File: config.mk
export PLATFORM = asap7
export DESIGN_NAME = defloater_flat
export DESIGN_NICKNAME = d
export VERILOG_FILES = /design/src/rtl/floater_pkg.sv /design/src/rtl/defloater_if.sv /design/src/rtl/defloater_digit.sv /design/src/rtl/defloater.sv /design/src/flat_wrapper.sv
export SDC_FILE = /design/constraint.sdc
export NUM_CORES = 1
export LEC_CHECK = 0
export BUFFER_PORTS_ARGS = -buffer_cell BUFx2_ASAP7_75t_R
export CORE_MARGIN = 1.2
export CORE_UTILIZATION = 52
export CORNER = BC
export CTS_CLUSTER_DIAMETER = 25
export DETAILED_ROUTE_END_ITERATION = 16
export PLACE_DENSITY_LB_ADDON = 0.25
export SYNTH_ARGS = -nofsm -noshare
export SYNTH_HDL_FRONTEND = slang
export SYNTH_SLANG_ARGS = --single-unit
File: constraint.sdc
# times in ps, capacitances in fF
create_clock -name clk -period 184 [get_ports clk]
set_input_delay 27.6 -clock clk [delete_from_list [all_inputs] [get_ports clk]]
set_output_delay 27.6 -clock clk [all_outputs]
set_load 5 [all_outputs]
File: src/rtl/floater_pkg.sv
// Shared types and constants for the 16-bit float encoder/decoder family.
package floater_pkg;

    localparam int unsigned WORD_W         = 16;
    localparam int unsigned SIGN_BIT       = 15;
    localparam int unsigned EXP_W          = 8;
    localparam int unsigned MANT_W         = 7;
    localparam int unsigned EXP_LSB        = MANT_W;
    localparam int unsigned EXP_BIAS       = 127;
    localparam int unsigned MAX_RSHIFT     = 9;
    localparam int unsigned OVF_EXP_OFFSET = 7;

    // Q8.8 working register, 8-bit integer/fraction outputs, shift counter
    localparam int unsigned FIX_W   = 16;
    localparam int unsigned FRAC_W  = 8;
    localparam int unsigned INT_W   = 8;
    localparam int unsigned DIGIT_W = 4;
    localparam int unsigned CNT_W   = 4;

    typedef enum logic [1:0] {
        IDLE  = 2'd0,
        ALIGN = 2'd1,
        DIGIT = 2'd2,
        DONE  = 2'd3
    } state_e;

    typedef struct packed {
        logic              sign;
        logic [EXP_W-1:0]  exp;
        logic [MANT_W-1:0] mant;
    } fp16_t;

endpackage

File: src/rtl/defloater_if.sv
// Request/result bundle between a readback client and the defloater.
interface defloater_if;
    import floater_pkg::*;

    logic             start;
    fp16_t            data;
    logic             busy;
    logic             done;
    logic             sign;
    logic [INT_W-1:0] a;
    logic [INT_W-1:0] b;
    logic             overflow;

    modport master (
        output start, data,
        input  busy, done, sign, a, b, overflow
    );

    modport slave (
        input  start, data,
        output busy, done, sign, a, b, overflow
    );

endinterface

File: src/rtl/defloater_digit.sv
// Maps an 8-bit binary fraction to its truncated leading decimal digit.
module defloater_digit
    import floater_pkg::*;
(
    input  logic [FRAC_W-1:0]  frac_i,
    output logic [DIGIT_W-1:0] digit_c
);

    localparam int unsigned PROD_W = FRAC_W + 4;

    // f*10 as (f<<3)+(f<<1); the top nibble of the 12-bit product is the digit
    assign digit_c = DIGIT_W'(((PROD_W'(frac_i) << 3) + (PROD_W'(frac_i) << 1)) >> FRAC_W);

endmodule

File: src/rtl/defloater.sv
// Sequential float-to-integer/decimal-digit converter, one alignment shift per cycle.
module defloater
    import floater_pkg::*;
(
    input  logic        clk,
    input  logic        rst,
    defloater_if.slave  bus
);

    localparam logic [EXP_W-1:0] BIAS_E = EXP_W'(EXP_BIAS);
    localparam logic [EXP_W-1:0] OVF_E  = EXP_W'(EXP_BIAS + OVF_EXP_OFFSET);
    localparam logic [EXP_W-1:0] CAP_E  = EXP_W'(MAX_RSHIFT);
    localparam logic [INT_W-1:0] POS_SAT = INT_W'(127);
    localparam logic [INT_W-1:0] NEG_SAT = INT_W'(8'h81);
    localparam logic [INT_W-1:0] SAT_DIGIT = INT_W'(9);

    state_e             state_q, state_d;
    logic [FIX_W-1:0]   f_q, f_d;
    logic [CNT_W-1:0]   n_q, n_d;
    logic               left_q, left_d;
    logic               neg_q, neg_d;
    logic               ovf_pend_q, ovf_pend_d;
    logic               busy_q, busy_d;
    logic               done_q, done_d;
    logic               sign_q, sign_d;
    logic [INT_W-1:0]   a_q, a_d;
    logic [INT_W-1:0]   b_q, b_d;
    logic               ovf_q, ovf_d;

    logic [EXP_W-1:0]   exp_c;
    logic [EXP_W-1:0]   rdiff_c;
    logic [FIX_W-1:0]   f_load_c;
    logic [CNT_W-1:0]   n_load_c;
    logic               left_load_c;
    logic               ovf_load_c;
    logic [INT_W-1:0]   m_c;
    logic [DIGIT_W-1:0] digit_c;

    defloater_digit u_digit (
        .frac_i  (f_q[FRAC_W-1:0]),
        .digit_c (digit_c)
    );

    // Decode of the incoming word into the initial Q8.8 value and shift plan
    always_comb begin
        exp_c       = bus.data.exp;
        rdiff_c     = BIAS_E - exp_c;
        f_load_c    = FIX_W'({1'b1, bus.data.mant, 1'b0});
        n_load_c    = '0;
        left_load_c = 1'b0;
        ovf_load_c  = 1'b0;
        if (exp_c == '0) begin
            f_load_c = '0;
        end else if (exp_c >= OVF_E) begin
            f_load_c   = '0;
            ovf_load_c = 1'b1;
        end else if (exp_c > BIAS_E) begin
            n_load_c    = CNT_W'(exp_c - BIAS_E);
            left_load_c = 1'b1;
        end else if (exp_c < BIAS_E) begin
            n_load_c = (rdiff_c > CAP_E) ? CNT_W'(MAX_RSHIFT) : CNT_W'(rdiff_c);
        end
    end

    assign m_c = f_q[FIX_W-1:FRAC_W];

    // Next-state and datapath; ALIGN spends one extra cycle once n has reached zero
    always_comb begin
        state_d    = state_q;
        f_d        = f_q;
        n_d        = n_q;
        left_d     = left_q;
        neg_d      = neg_q;
        ovf_pend_d = ovf_pend_q;
        sign_d     = sign_q;
        a_d        = a_q;
        b_d        = b_q;
        ovf_d      = ovf_q;

        unique case (state_q)
            IDLE: begin
                if (bus.start) begin
                    neg_d      = bus.data.sign;
                    f_d        = f_load_c;
                    n_d        = n_load_c;
                    left_d     = left_load_c;
                    ovf_pend_d = ovf_load_c;
                    state_d    = ALIGN;
                end
            end
            ALIGN: begin
                if (n_q == '0) begin
                    state_d = DIGIT;
                end else begin
                    f_d = left_q ? (f_q << 1) : (f_q >> 1);
                    n_d = n_q - CNT_W'(1);
                end
            end
            DIGIT: begin
                sign_d = neg_q;
                if (ovf_pend_q) begin
                    a_d   = neg_q ? NEG_SAT : POS_SAT;
                    b_d   = SAT_DIGIT;
                    ovf_d = 1'b1;
                end else begin
                    a_d   = neg_q ? INT_W'(-m_c) : m_c;
                    b_d   = INT_W'(digit_c);
                    ovf_d = 1'b0;
                end
                state_d = DONE;
            end
            DONE: begin
                state_d = IDLE;
            end
            default: begin
                state_d = IDLE;
            end
        endcase

        busy_d = (state_d != IDLE);
        done_d = (state_d == DONE);
    end

    always_ff @(posedge clk) begin
        if (rst) begin
            state_q    <= IDLE;
            f_q        <= '0;
            n_q        <= '0;
            left_q     <= 1'b0;
            neg_q      <= 1'b0;
            ovf_pend_q <= 1'b0;
            busy_q     <= 1'b0;
            done_q     <= 1'b0;
            sign_q     <= 1'b0;
            a_q        <= '0;
            b_q        <= '0;
            ovf_q      <= 1'b0;
        end else begin
            state_q    <= state_d;
            f_q        <= f_d;
            n_q        <= n_d;
            left_q     <= left_d;
            neg_q      <= neg_d;
            ovf_pend_q <= ovf_pend_d;
            busy_q     <= busy_d;
            done_q     <= done_d;
            sign_q     <= sign_d;
            a_q        <= a_d;
            b_q        <= b_d;
            ovf_q      <= ovf_d;
        end
    end

    assign bus.busy     = busy_q;
    assign bus.done     = done_q;
    assign bus.sign     = sign_q;
    assign bus.a        = a_q;
    assign bus.b        = b_q;
    assign bus.overflow = ovf_q;

endmodule
File: src/flat_wrapper.sv
// flat-port wrapper written by rule: the top's interface ports become plain ports
module defloater_flat import floater_pkg::*;
  (clk, rst, bus_start, bus_data, bus_busy, bus_done, bus_sign, bus_a, bus_b, bus_overflow);
  defloater_if bus_i ();
  input  logic clk;
  input  logic rst;
  input wire logic [$bits(bus_i.start)-1:0] bus_start;
  input wire logic [$bits(bus_i.data)-1:0] bus_data;
  output wire logic [$bits(bus_i.busy)-1:0] bus_busy;
  output wire logic [$bits(bus_i.done)-1:0] bus_done;
  output wire logic [$bits(bus_i.sign)-1:0] bus_sign;
  output wire logic [$bits(bus_i.a)-1:0] bus_a;
  output wire logic [$bits(bus_i.b)-1:0] bus_b;
  output wire logic [$bits(bus_i.overflow)-1:0] bus_overflow;
  assign bus_i.start = bus_start;
  assign bus_i.data = bus_data;
  assign bus_busy = bus_i.busy;
  assign bus_done = bus_i.done;
  assign bus_sign = bus_i.sign;
  assign bus_a = bus_i.a;
  assign bus_b = bus_i.b;
  assign bus_overflow = bus_i.overflow;
  defloater u_core (.clk(clk), .rst(rst), .bus(bus_i));
endmodule
==> impl_metrics.yaml, run 1 <==
synthesis:
  ys_types: 33
  avgSynthCellArea_um2: 0.121
  ys.flop_type: "DFFHQNx1"
  ys_warn_count: 1
  syn_inst: 306
  yosysSeqAreaShare: 0.323
  syn_area_um2: 37.0
  async_reset_ff_frac: 0
  ys_ff_latch: 41
clocking:
  cts_buffer_depth: 2
  cts_root_buffer: "BUFx2"
  clk_latency_ps: 40
  cts_resized: 0
  htree_levels: 2
  cts_tree: "done"
  path_clk_slew_ps: 28
  cts_sinks: 41
  cts_buffers: 5
  hold_buffers: 0
  cts_setup_buffers: 0
floorplan:
  ios: 39
  die_x_um: 10.8
  initial_core_util: 0.545
  coreArea_um2: 67.8
  die_area_um2: 117
  rows: 30
  die_h_um: 10.8
setup_path:
  required_ps: 216
  critPathMaxStageDelay_ps: 53
  crit_chain: "INVx1 > NAND2x1 > AND3x2 > AO221x1 > OA211x2"
  crit_path_top_delay_cell: "DFFHQNx1"
  cp-start-kind: "flip-flop"
  end_kind: "flip-flop"
  crit_type: "reg -> reg"
  critPathBufInv: 1
  worstPathMaxFanout: 9
  cp_data_arrival_time_ps: 210
  cp_top_family: "simple AND/OR/NAND/NOR gates"
outcome:
  status: "finished, final reports clean"
sta:
  setup_viol: 0
  fin_worst_skew_ps: 3.06
  rsz0062_at_grt: "no"
  worst_slew_pin_slew_ps: 66.1
  final-hold-violation-count: 0
  slew_headroom: 0.793
  finalSetupTns_ps: 0
  clock.fmax_ghz: 5.62
  whs_ps: 12.5
  worst_slack_ps: 5.99
  layout_min_cycle_time_ps: 178
  period_share: 0.967
  final-max-slew-violation-count: 0
place:
  dp_hpwl_um: 548
  place_congestion: 0.548
  numPortBuffers: 34
  pre_cts_slack_ps: -3.38
grt:
  overflow: 0
  m4_usage: 0.0203
  m2_usage: 0.169
  grt_max_degree: 22
  top_usage_layer: "M2"
  grt_pass1_vias: 2673
  grt_pass1_wl_um: 1200
  use_m3: 0.147
  track_usage: 0.0740
final_layout:
  multiInputGateArea_um2: 21.4
  seq_area_um2: 12.0
  antennaDiodeCount: 0
  drive_above_1_share: 0.437
  syn_to_final_growth_pct: 17.1
  nNetsFinal: 377
  fillCellCount: 397
detailed_routing:
  wl_per_cell_um: 1.72
  vias_per_cell: 6.86
  drt_iter0_markers: 78
  totalWireLength_um: 720
  drt_first_pass_iters: 4
  drtAntennaViolNets: 0
  vias: 2875
  drc: 0
pwr:
  p_leak_nw: 28.9
  p_per_area_nw_per_um2: 38000
  peakVddDrop_mv: 7.86
worst_hold_path:
  min_path_type: "in -> reg"
flow_run:
  drv_cap: 0
## worst register-to-register path: stages, from the launching register on
cell      delay, ps
DFFHQNx1         53
INVx1            17
NAND2x1          21
AND3x2           36
AO221x1          24
OA211x2          19
## cells by family (layout without fill, tap and decap cells)
group	Yosys count	in the layout	synth area share
XOR/XNOR	9	9	0.0391
buffers and inverters	61	111	0.0959
flip-flops	41	41	0.323
other	1	4	0.00118
AO/OA/AOI/OAI	104	104	0.315
adder cells (fa/ha/maj)	2	2	0.00710
AND/OR/NAND/NOR	88	88	0.218
## cells in the mapped netlist (4+ instances only)
library cell	instances	share of area
NAND2x1	11	0.026
AND2x2	14	0.033
AO32x1	4	0.013
OA21x2	24	0.066
OAI21x1	4	0.013
OR3x1	11	0.026
OA211x2	23	0.073
AOI21x1	5	0.016
AO21x1	29	0.069
BUFx3	6	0.014
AO221x1	9	0.036
AND3x1	13	0.031
INVx1	34	0.040
OR4x1	4	0.011
NOR2x1	21	0.050
OR2x2	4	0.0095
AND4x1	4	0.011
DFFHQNx1	41	0.32
BUFx2	21	0.041
XNOR2x2	8	0.035
## registers in the layout, indices dropped and copies added, names as in the netlist
signal / flops
u_core.bus.overflow: 1
u_core.left_q: 1
u_core.neg_q: 1
u_core.state_q: 2
u_core.bus.busy: 1
u_core.bus.a: 8
u_core.bus.b: 4
u_core.n_q: 4
u_core.bus.done: 1
u_core.f_q: 16
u_core.ovf_pend_q: 1
u_core.bus.sign: 1
## path summary, 6_finish.rpt
kind / depth (start not counted) / to / from / slack, ps
setup / recovery: 5 / u_core.f_q[6] / u_core.state_q[0] / 6
hold / removal: 3 / u_core.bus.done / rst / 13
setup reg to reg: 5 / u_core.f_q[6] / u_core.state_q[0] / 6
hold reg to reg: 1 / u_core.bus.overflow / u_core.bus.overflow / 43
## power breakdown
part           internal, W  switching [W]
Sequential        0.000479      0.0000855
Combinational     0.000440       0.000428
Clock            0.0000997       0.000113
Total              0.00102       0.000626
## cell usage in the layout, fill, tap and decap left out, types with 9 or more instances in the layout
cell | synthesis | layout
OR3x1 | 11 | 11
AO221x1 | 9 | 9
AND3x1 | 13 | 13
BUFx3 | 6 | 33
OA211x2 | 23 | 23
OA21x2 | 24 | 24
DFFHQNx1 | 41 | 41
NOR2x1 | 21 | 21
AND2x2 | 14 | 14
INVx1 | 34 | 34
NAND2x1 | 11 | 11
BUFx2 | 21 | 39
AO21x1 | 29 | 29
## metrics by stage
stage          power, W  instances  cell area [um2]   util
6_report        0.00165        419             43.3  0.638
5_1_grt         0.00170        419             43.3  0.638
4_1_cts         0.00165        419             43.3  0.638
3_5_place_dp    0.00145        411             42.4  0.626
3_3_place_gp    0.00144        411             42.4  0.626
2_1_floorplan   0.00128        309             37.1      -
## per-layer routing
metal	wire length (um)	up-vias
M6	0	0
M1	-	1172
M2	286	1516
M7	0	-
M4	65	23
M5	24	0
M3	344	164
## cell type report
type                            count  area share
Clock buffer                        8      0.0192
Inverter                           34      0.0344
Multi-Input combinational cell    203       0.495
Sequential cell                    41       0.276
Tap cell                           60      0.0404
Tie cell                            4     0.00404
Timing Repair Buffer               69       0.131
No activity file was read; power rests on OpenSTA's default activity.
==> run 2: changes to the inputs <==
--- a/config.mk
+++ b/config.mk
@@ -6,12 +6,14 @@
 export NUM_CORES = 1
 export LEC_CHECK = 0
 export BUFFER_PORTS_ARGS = -buffer_cell BUFx2_ASAP7_75t_R
+export CORE_ASPECT_RATIO = 0.6
 export CORE_MARGIN = 1.2
-export CORE_UTILIZATION = 52
+export CORE_UTILIZATION = 45
 export CORNER = BC
 export CTS_CLUSTER_DIAMETER = 25
 export DETAILED_ROUTE_END_ITERATION = 16
 export PLACE_DENSITY_LB_ADDON = 0.25
+export SLEW_MARGIN = 20
 export SYNTH_ARGS = -nofsm -noshare
 export SYNTH_HDL_FRONTEND = slang
 export SYNTH_SLANG_ARGS = --single-unit
==> run 2 against run 1 <==
Routed wire length is 7.8% higher. Clock skew is 0.43 ps higher. Count of clock-buffer cells in the layout is 2 lower. Register-to-register slack hardly changed. Utilization is 8.6 points lower. Combinational power is 1% higher. Non-clock buffer count stayed put. Design area stayed put. Sequential power is 0.7% lower. Cell count is 2.4% lower. Setup slack better by 1.1 ps. Critical endpoint is now u_core.bus.b[2]. Highest routed layer unchanged.
==> impl_metrics.yaml, run 2 (synthesis gave the netlist of run 1 again) <==
clocking:
  hold_buffers: 0
  cts_root_buffer: "BUFx4"
  cts_setup_buffers: 0
  cts_tree: "done"
  path_clk_slew_ps: 22
  cts_sinks: 41
  cts_resized: 0
  htree_levels: 2
  cts_buffer_depth: 2
  clk_latency_ps: 44
  cts_buffers: 5
sta:
  rsz0062_at_grt: "no"
  layout_min_cycle_time_ps: 177
  slew_headroom: 0.806
  final-max-slew-violation-count: 0
  final-hold-violation-count: 0
  period_share: 0.961
  whs_ps: 14.5
  finalSetupTns_ps: 0
  worst_slack_ps: 7.11
  clock.fmax_ghz: 5.65
  setup_viol: 0
  fin_worst_skew_ps: 3.49
  worst_slew_pin_slew_ps: 62.0
setup_path:
  worstPathMaxFanout: 6
  cp_data_arrival_time_ps: 220
  cp-start-kind: "flip-flop"
  end_kind: "flip-flop"
  crit_type: "reg -> reg"
  required_ps: 227
pwr:
  combPwrFrac: 0.514
  p_seq_frac: 0.327
  p_leak_nw: 29.3
  p_per_area_nw_per_um2: 39600
  sw_frac_of_total: 0.378
  finalPower_w: 0.00171
  clock_power_share: 0.159
  switchingPower_w: 0.000648
  p_int_w: 0.00107
  peakVddDrop_mv: 7.80
final_layout:
  stdcell_area_um2: 43.3
  syn_to_final_growth_pct: 17.1
  regMostFlops: "u_core.f_q"
  layout_commonest_cell: "DFFHQNx1"
  seq_area_um2: 12.0
  nNetsFinal: 377
  fillCellCount: 455
  drive_above_1_share: 0.437
  antennaDiodeCount: 0
  multiInputGateArea_um2: 21.4
  largest_reg_flops: 16
  final_cell_mix: "DFFHQNx1 (41), INVx1 (34), BUFx2 (34)"
outcome:
  status: "finished, final reports clean"
floorplan:
  ios: 39
  rows: 25
  initial_core_util: 0.472
  die_area_um2: 133
  coreArea_um2: 78.4
  die_h_um: 9.42
  die_x_um: 14.1
grt:
  grt_max_degree: 26
  grt_pass1_vias: 2624
  overflow: 0
  grt_pass1_wl_um: 1250
  track_usage: 0.0725
worst_hold_path:
  min_path_type: "in -> reg"
detailed_routing:
  drtAntennaViolNets: 0
  drc: 0
  wl_per_cell_um: 1.90
  vias_per_cell: 7.13
  totalWireLength_um: 776
  vias: 2918
  drt_iter0_markers: 45
  drt_first_pass_iters: 3
place:
  place_area_um2: 42.2
  place_congestion: 0.559
  dp_hpwl_um: 596
  numPortBuffers: 34
  pre_cts_slack_ps: -4.30
flow_run:
  drv_cap: 0
==> run 2: cell types whose count changed in the layout (fill, tap and decap cells not counted) <==
cell | before | now
BUFx2 | 39 | 34
BUFx4 | 0 | 5
BUFx4f | 2 | 0
BUFx12 | 1 | 0
BUFx24 | 0 | 1
INVx3 | 0 | 1
INVx5 | 0 | 1
==> run 2: layer usage <==
layer | routed length, um | vias to the layer above | GRT usage | part of all wire
M3 | 301 | 175 | 0.113 | 0.39
M6 | 0 | 0 | 0 | 0
M7 | 0 | - | 0 | 0
M1 | - | 1172 | - | -
M2 | 358 | 1553 | 0.195 | 0.46
M5 | 17 | 0 | 0.0142 | 0.022
M4 | 98 | 18 | 0.0326 | 0.13
==> run 2: final cells by class <==
| type | instances | area share |
|---|---|---|
| well taps | 50 | 0.0337 |
| inverters | 34 | 0.0344 |
| multi-input cells | 203 | 0.495 |
| tie cells | 4 | 0.00404 |
| repair buffers | 69 | 0.131 |
| clock buffers | 6 | 0.0219 |
| flip-flops and latches | 41 | 0.276 |
| clock inverters | 2 | 0.00404 |
==> run 2: final timing paths <==
path                                     startpoint             endpoint  slack, ps  depth (start not counted)
worst min-delay path                            rst  u_core.bus.overflow         15                          3
worst max register to register        u_core.f_q[3]      u_core.bus.b[2]          7                          5
worst min register to register  u_core.bus.overflow  u_core.bus.overflow         41                          1
worst max-delay path                  u_core.f_q[3]      u_core.bus.b[2]          7                          5
==> run 2: power groups by stage <==
stage | Clock [W] | Combinational, W | Sequential, W
6_report | 0.000273 | 0.000880 | 0.000560
3_3_place_gp | 0 | 0.000870 | 0.000574
4_1_cts | 0.000275 | 0.000879 | 0.000560
3_5_place_dp | 0 | 0.000877 | 0.000575
2_1_floorplan | 0 | 0.000740 | 0.000545
5_1_grt | 0.000285 | 0.000919 | 0.000566
==> run 2: worst max-delay path, cell delays in order (launching register included) <==
cell and delay [ps]:
DFFHQNx1 53, MAJx2 28, AO21x1 23, OA21x2 21, OR3x1 24, AO33x2 28
==> run 2: stage by stage <==
stage	util	instances
after floorplan	-	309
after global placement	0.538	401
after global routing	0.552	409
final	0.552	409
after CTS	0.552	409
after detailed placement	0.538	401
==> run 3: changes to the inputs <==
--- a/config.mk
+++ b/config.mk
@@ -16,4 +16,6 @@
 export SLEW_MARGIN = 20
 export SYNTH_ARGS = -nofsm -noshare
 export SYNTH_HDL_FRONTEND = slang
+export SYNTH_HIERARCHICAL = 1
+export SYNTH_MINIMUM_KEEP_SIZE = 0
 export SYNTH_SLANG_ARGS = --single-unit
==> run 3 against run 2 <==
The flow now finishes with violations (negative setup slack). Register-to-register slack worse by 12 ps. Highest routed layer unchanged. Setup slack got worse by 12 ps. Synthesized area grew 4.5%.
==> impl_metrics.yaml, run 3 <==
pwr:
  p_seq_frac: 0.316
  combPwrFrac: 0.553
  switchingPower_w: 0.000587
  sw_frac_of_total: 0.380
  peakVddDrop_mv: 6.25
  p_per_area_nw_per_um2: 32700
  p_int_w: 0.000959
  p_leak_nw: 32.1
  finalPower_w: 0.00155
  clock_power_share: 0.131
clocking:
  cts_buffer_depth: 2
  clk_latency_ps: 43
  path_clk_slew_ps: 19
  cts_buffers: 5
  htree_levels: 2
  cts_tree: "done"
  cts_root_buffer: "BUFx4"
  cts_sinks: 41
  hold_buffers: 0
worst_hold_path:
  min_path_type: "in -> reg"
  hold_end: "u_core/bus.a[0]"
  worstHoldStart: "rst"
  holdPathStages: 2
sta:
  rsz0062_at_grt: "yes"
  layout_min_cycle_time_ps: 189
  final-hold-violation-count: 0
  worst_slack_ps: -4.53
  period_share: 1.02
  final-max-slew-violation-count: 0
  fin_worst_skew_ps: 2.69
  slew_headroom: 0.811
  setup_viol: 1
  worst_slew_pin_slew_ps: 60.4
  finalSetupTns_ps: -4.53
  clock.fmax_ghz: 5.30
detailed_routing:
  wl_per_cell_um: 1.78
  drc: 0
  vias_per_cell: 6.97
  drt_first_pass_iters: 4
  drt_iter0_markers: 60
  drtAntennaViolNets: 0
  vias: 3198
  totalWireLength_um: 817
place:
  dp_hpwl_um: 625
  placed_cells: 447
  place_area_um2: 45.9
  numPortBuffers: 34
  pre_cts_slack_ps: -11.8
  place_congestion: 0.564
synthesis:
  ys_warn_count: 34
  synth_comb_area_leader: "compound AO/OA/AOI/OAI gates"
  synth.area.top_cells: "DFFHQNx1 (31%), AO21x1 (8.6%), OA211x2 (8.2%), NOR2x1 (5.2%), INVx1 (4.9%)"
  ys_ff_latch: 41
  synth-simple-area-share: 0.239
  avgSynthCellArea_um2: 0.116
  yosysSeqAreaShare: 0.309
  syn_inst: 332
  synth_xor_area_frac: 0.0291
  yosys.area_share.adder: 0
  synthTopCellsByCount: "INVx1 (43), DFFHQNx1 (41), AO21x1 (38)"
  ys.flop_type: "DFFHQNx1"
  syn_area_um2: 38.6
  ys_types: 32
  yosys.area.top_type_share: 0.309
  synth_compound_area_frac: 0.316
  yosys.area.top_type: "DFFHQNx1"
  synth.most_common_cell: "INVx1"
  async_reset_ff_frac: 0
setup_path:
  end_kind: "flip-flop"
  r2r_cells: 7
  r2r_end: "u_core/bus.b[0]"
  required_ps: 225
  crit_type: "reg -> reg"
  cp-start-kind: "flip-flop"
  worstPathMaxFanout: 5
  cp_data_arrival_time_ps: 230
  rrSetupSlack_ps: -5
  reg2reg_from: "u_core/f_q[2]"
flow_run:
  drv_cap: 0
floorplan:
  initial_core_util: 0.463
  coreArea_um2: 83.4
  die_area_um2: 138
  die_x_um: 14.4
  die_h_um: 9.58
  ios: 39
  rows: 26
grt:
  grt_max_degree: 27
  overflow: 0
  track_usage: 0.0745
  grt_pass1_wl_um: 1340
  grt_pass1_vias: 2863
final_layout:
  layout_commonest_cell: "BUFx3"
  multiInputGateArea_um2: 22.9
  fillCellCount: 462
  final_cells: 459
  final_cell_mix: "BUFx3 (49), DFFHQNx1 (41), AO21x1 (38)"
  stdcell_area_um2: 47.2
  regMostFlops: "u_core/f_q"
  drive_above_1_share: 0.430
  seq_area_um2: 12.0
  syn_to_final_growth_pct: 22.2
  largest_reg_flops: 16
  antennaDiodeCount: 0
  nNetsFinal: 425
outcome:
  violations: "negative setup slack"
  status: "finished with violations"
run 3: changes by cell type after synthesis, moves of 4 or more:
| cell | delta |
|---|---|
| OR3x1 | +4 |
| OA21x2 | -10 |
| AO21x1 | +9 |
| NAND2x1 | +5 |
| OA211x2 | +4 |
| INVx1 | +9 |
| BUFx3 | -4 |
| AOI21x1 | +4 |
run 3: critical path: stages (launching register included):
cell      delay, ps
DFFHQNx1         42
INVx2            13
OA21x2           22
OAI21x1          11
OA211x2          27
OR5x1            28
OR3x1            19
OA211x2          25
run 3: layer usage:
layer	vias to the layer above	global-route usage	routed length, um	share of wire
M7	-	0	0	0
M6	0	0	0	0
M5	0	0.0120	15	0.018
M4	20	0.0269	85	0.10
M3	187	0.128	337	0.41
M2	1688	0.194	379	0.46
M1	1303	-	-	-
run 3: kinds of logic after synthesis:
| group | Yosys count |
|---|---|
| AOI/OAI and AO/OA | 111 |
| xor gates and xnor gates | 7 |
| buffers and inverters | 71 |
| DFF | 41 |
| other | 1 |
| and+or+nand+nor | 101 |
run 3: through the flow:
stage	hold WS, ps	util
3_3_place_gp	40.4	0.550
6_report	1.73	0.566
2_1_floorplan	38.7	-
5_1_grt	0.566	0.566
4_1_cts	1.90	0.562
3_5_place_dp	41.6	0.550
run 3: layout make-up:
type / count / area share
flip-flops and latches: 41 / 0.253
tie cells: 4 / 0.00370
well taps: 52 / 0.0321
clock inverters: 1 / 0.00154
multi-input cells: 220 / 0.485
inverters: 43 / 0.0420
repair buffers: 91 / 0.167
clock buffers: 7 / 0.0148
run 3: repair_timing:
| action | in CTS | in global routing |
|---|---|---|
| endpoints found under the setup margin | 1 | 6 |
| gates cloned | 0 | 1 |
| pin swaps | 3 | 1 |
| setup buffers | 3 | 0 |
| hold endpoints to repair | 0 | 0 |
| gates resized for setup | 0 | 4 |
run 3: power groups by stage:
stage                     combinational [W]  clock, W  sequential [W]
after floorplan                    0.000634         0        0.000501
after global placement             0.000828         0        0.000501
after detailed placement           0.000831         0        0.000502
after CTS                          0.000840  0.000204        0.000488
after global routing               0.000891  0.000215        0.000492
final                              0.000855  0.000202        0.000489
run 3: how the worst max path moves through the flow:
stage | start | end | slack [ps]
floorplan | u_core/f_q[3] | u_core/bus.b[0] | -11
global placement | u_core/f_q[3] | u_core/bus.b[0] | -10
detailed placement | u_core/f_q[2] | u_core/bus.b[0] | -12
CTS | u_core/f_q[2] | u_core/bus.b[0] | -4
global route | u_core/f_q[2] | u_core/bus.b[0] | -9
finish | u_core/f_q[2] | u_core/bus.b[0] | -5
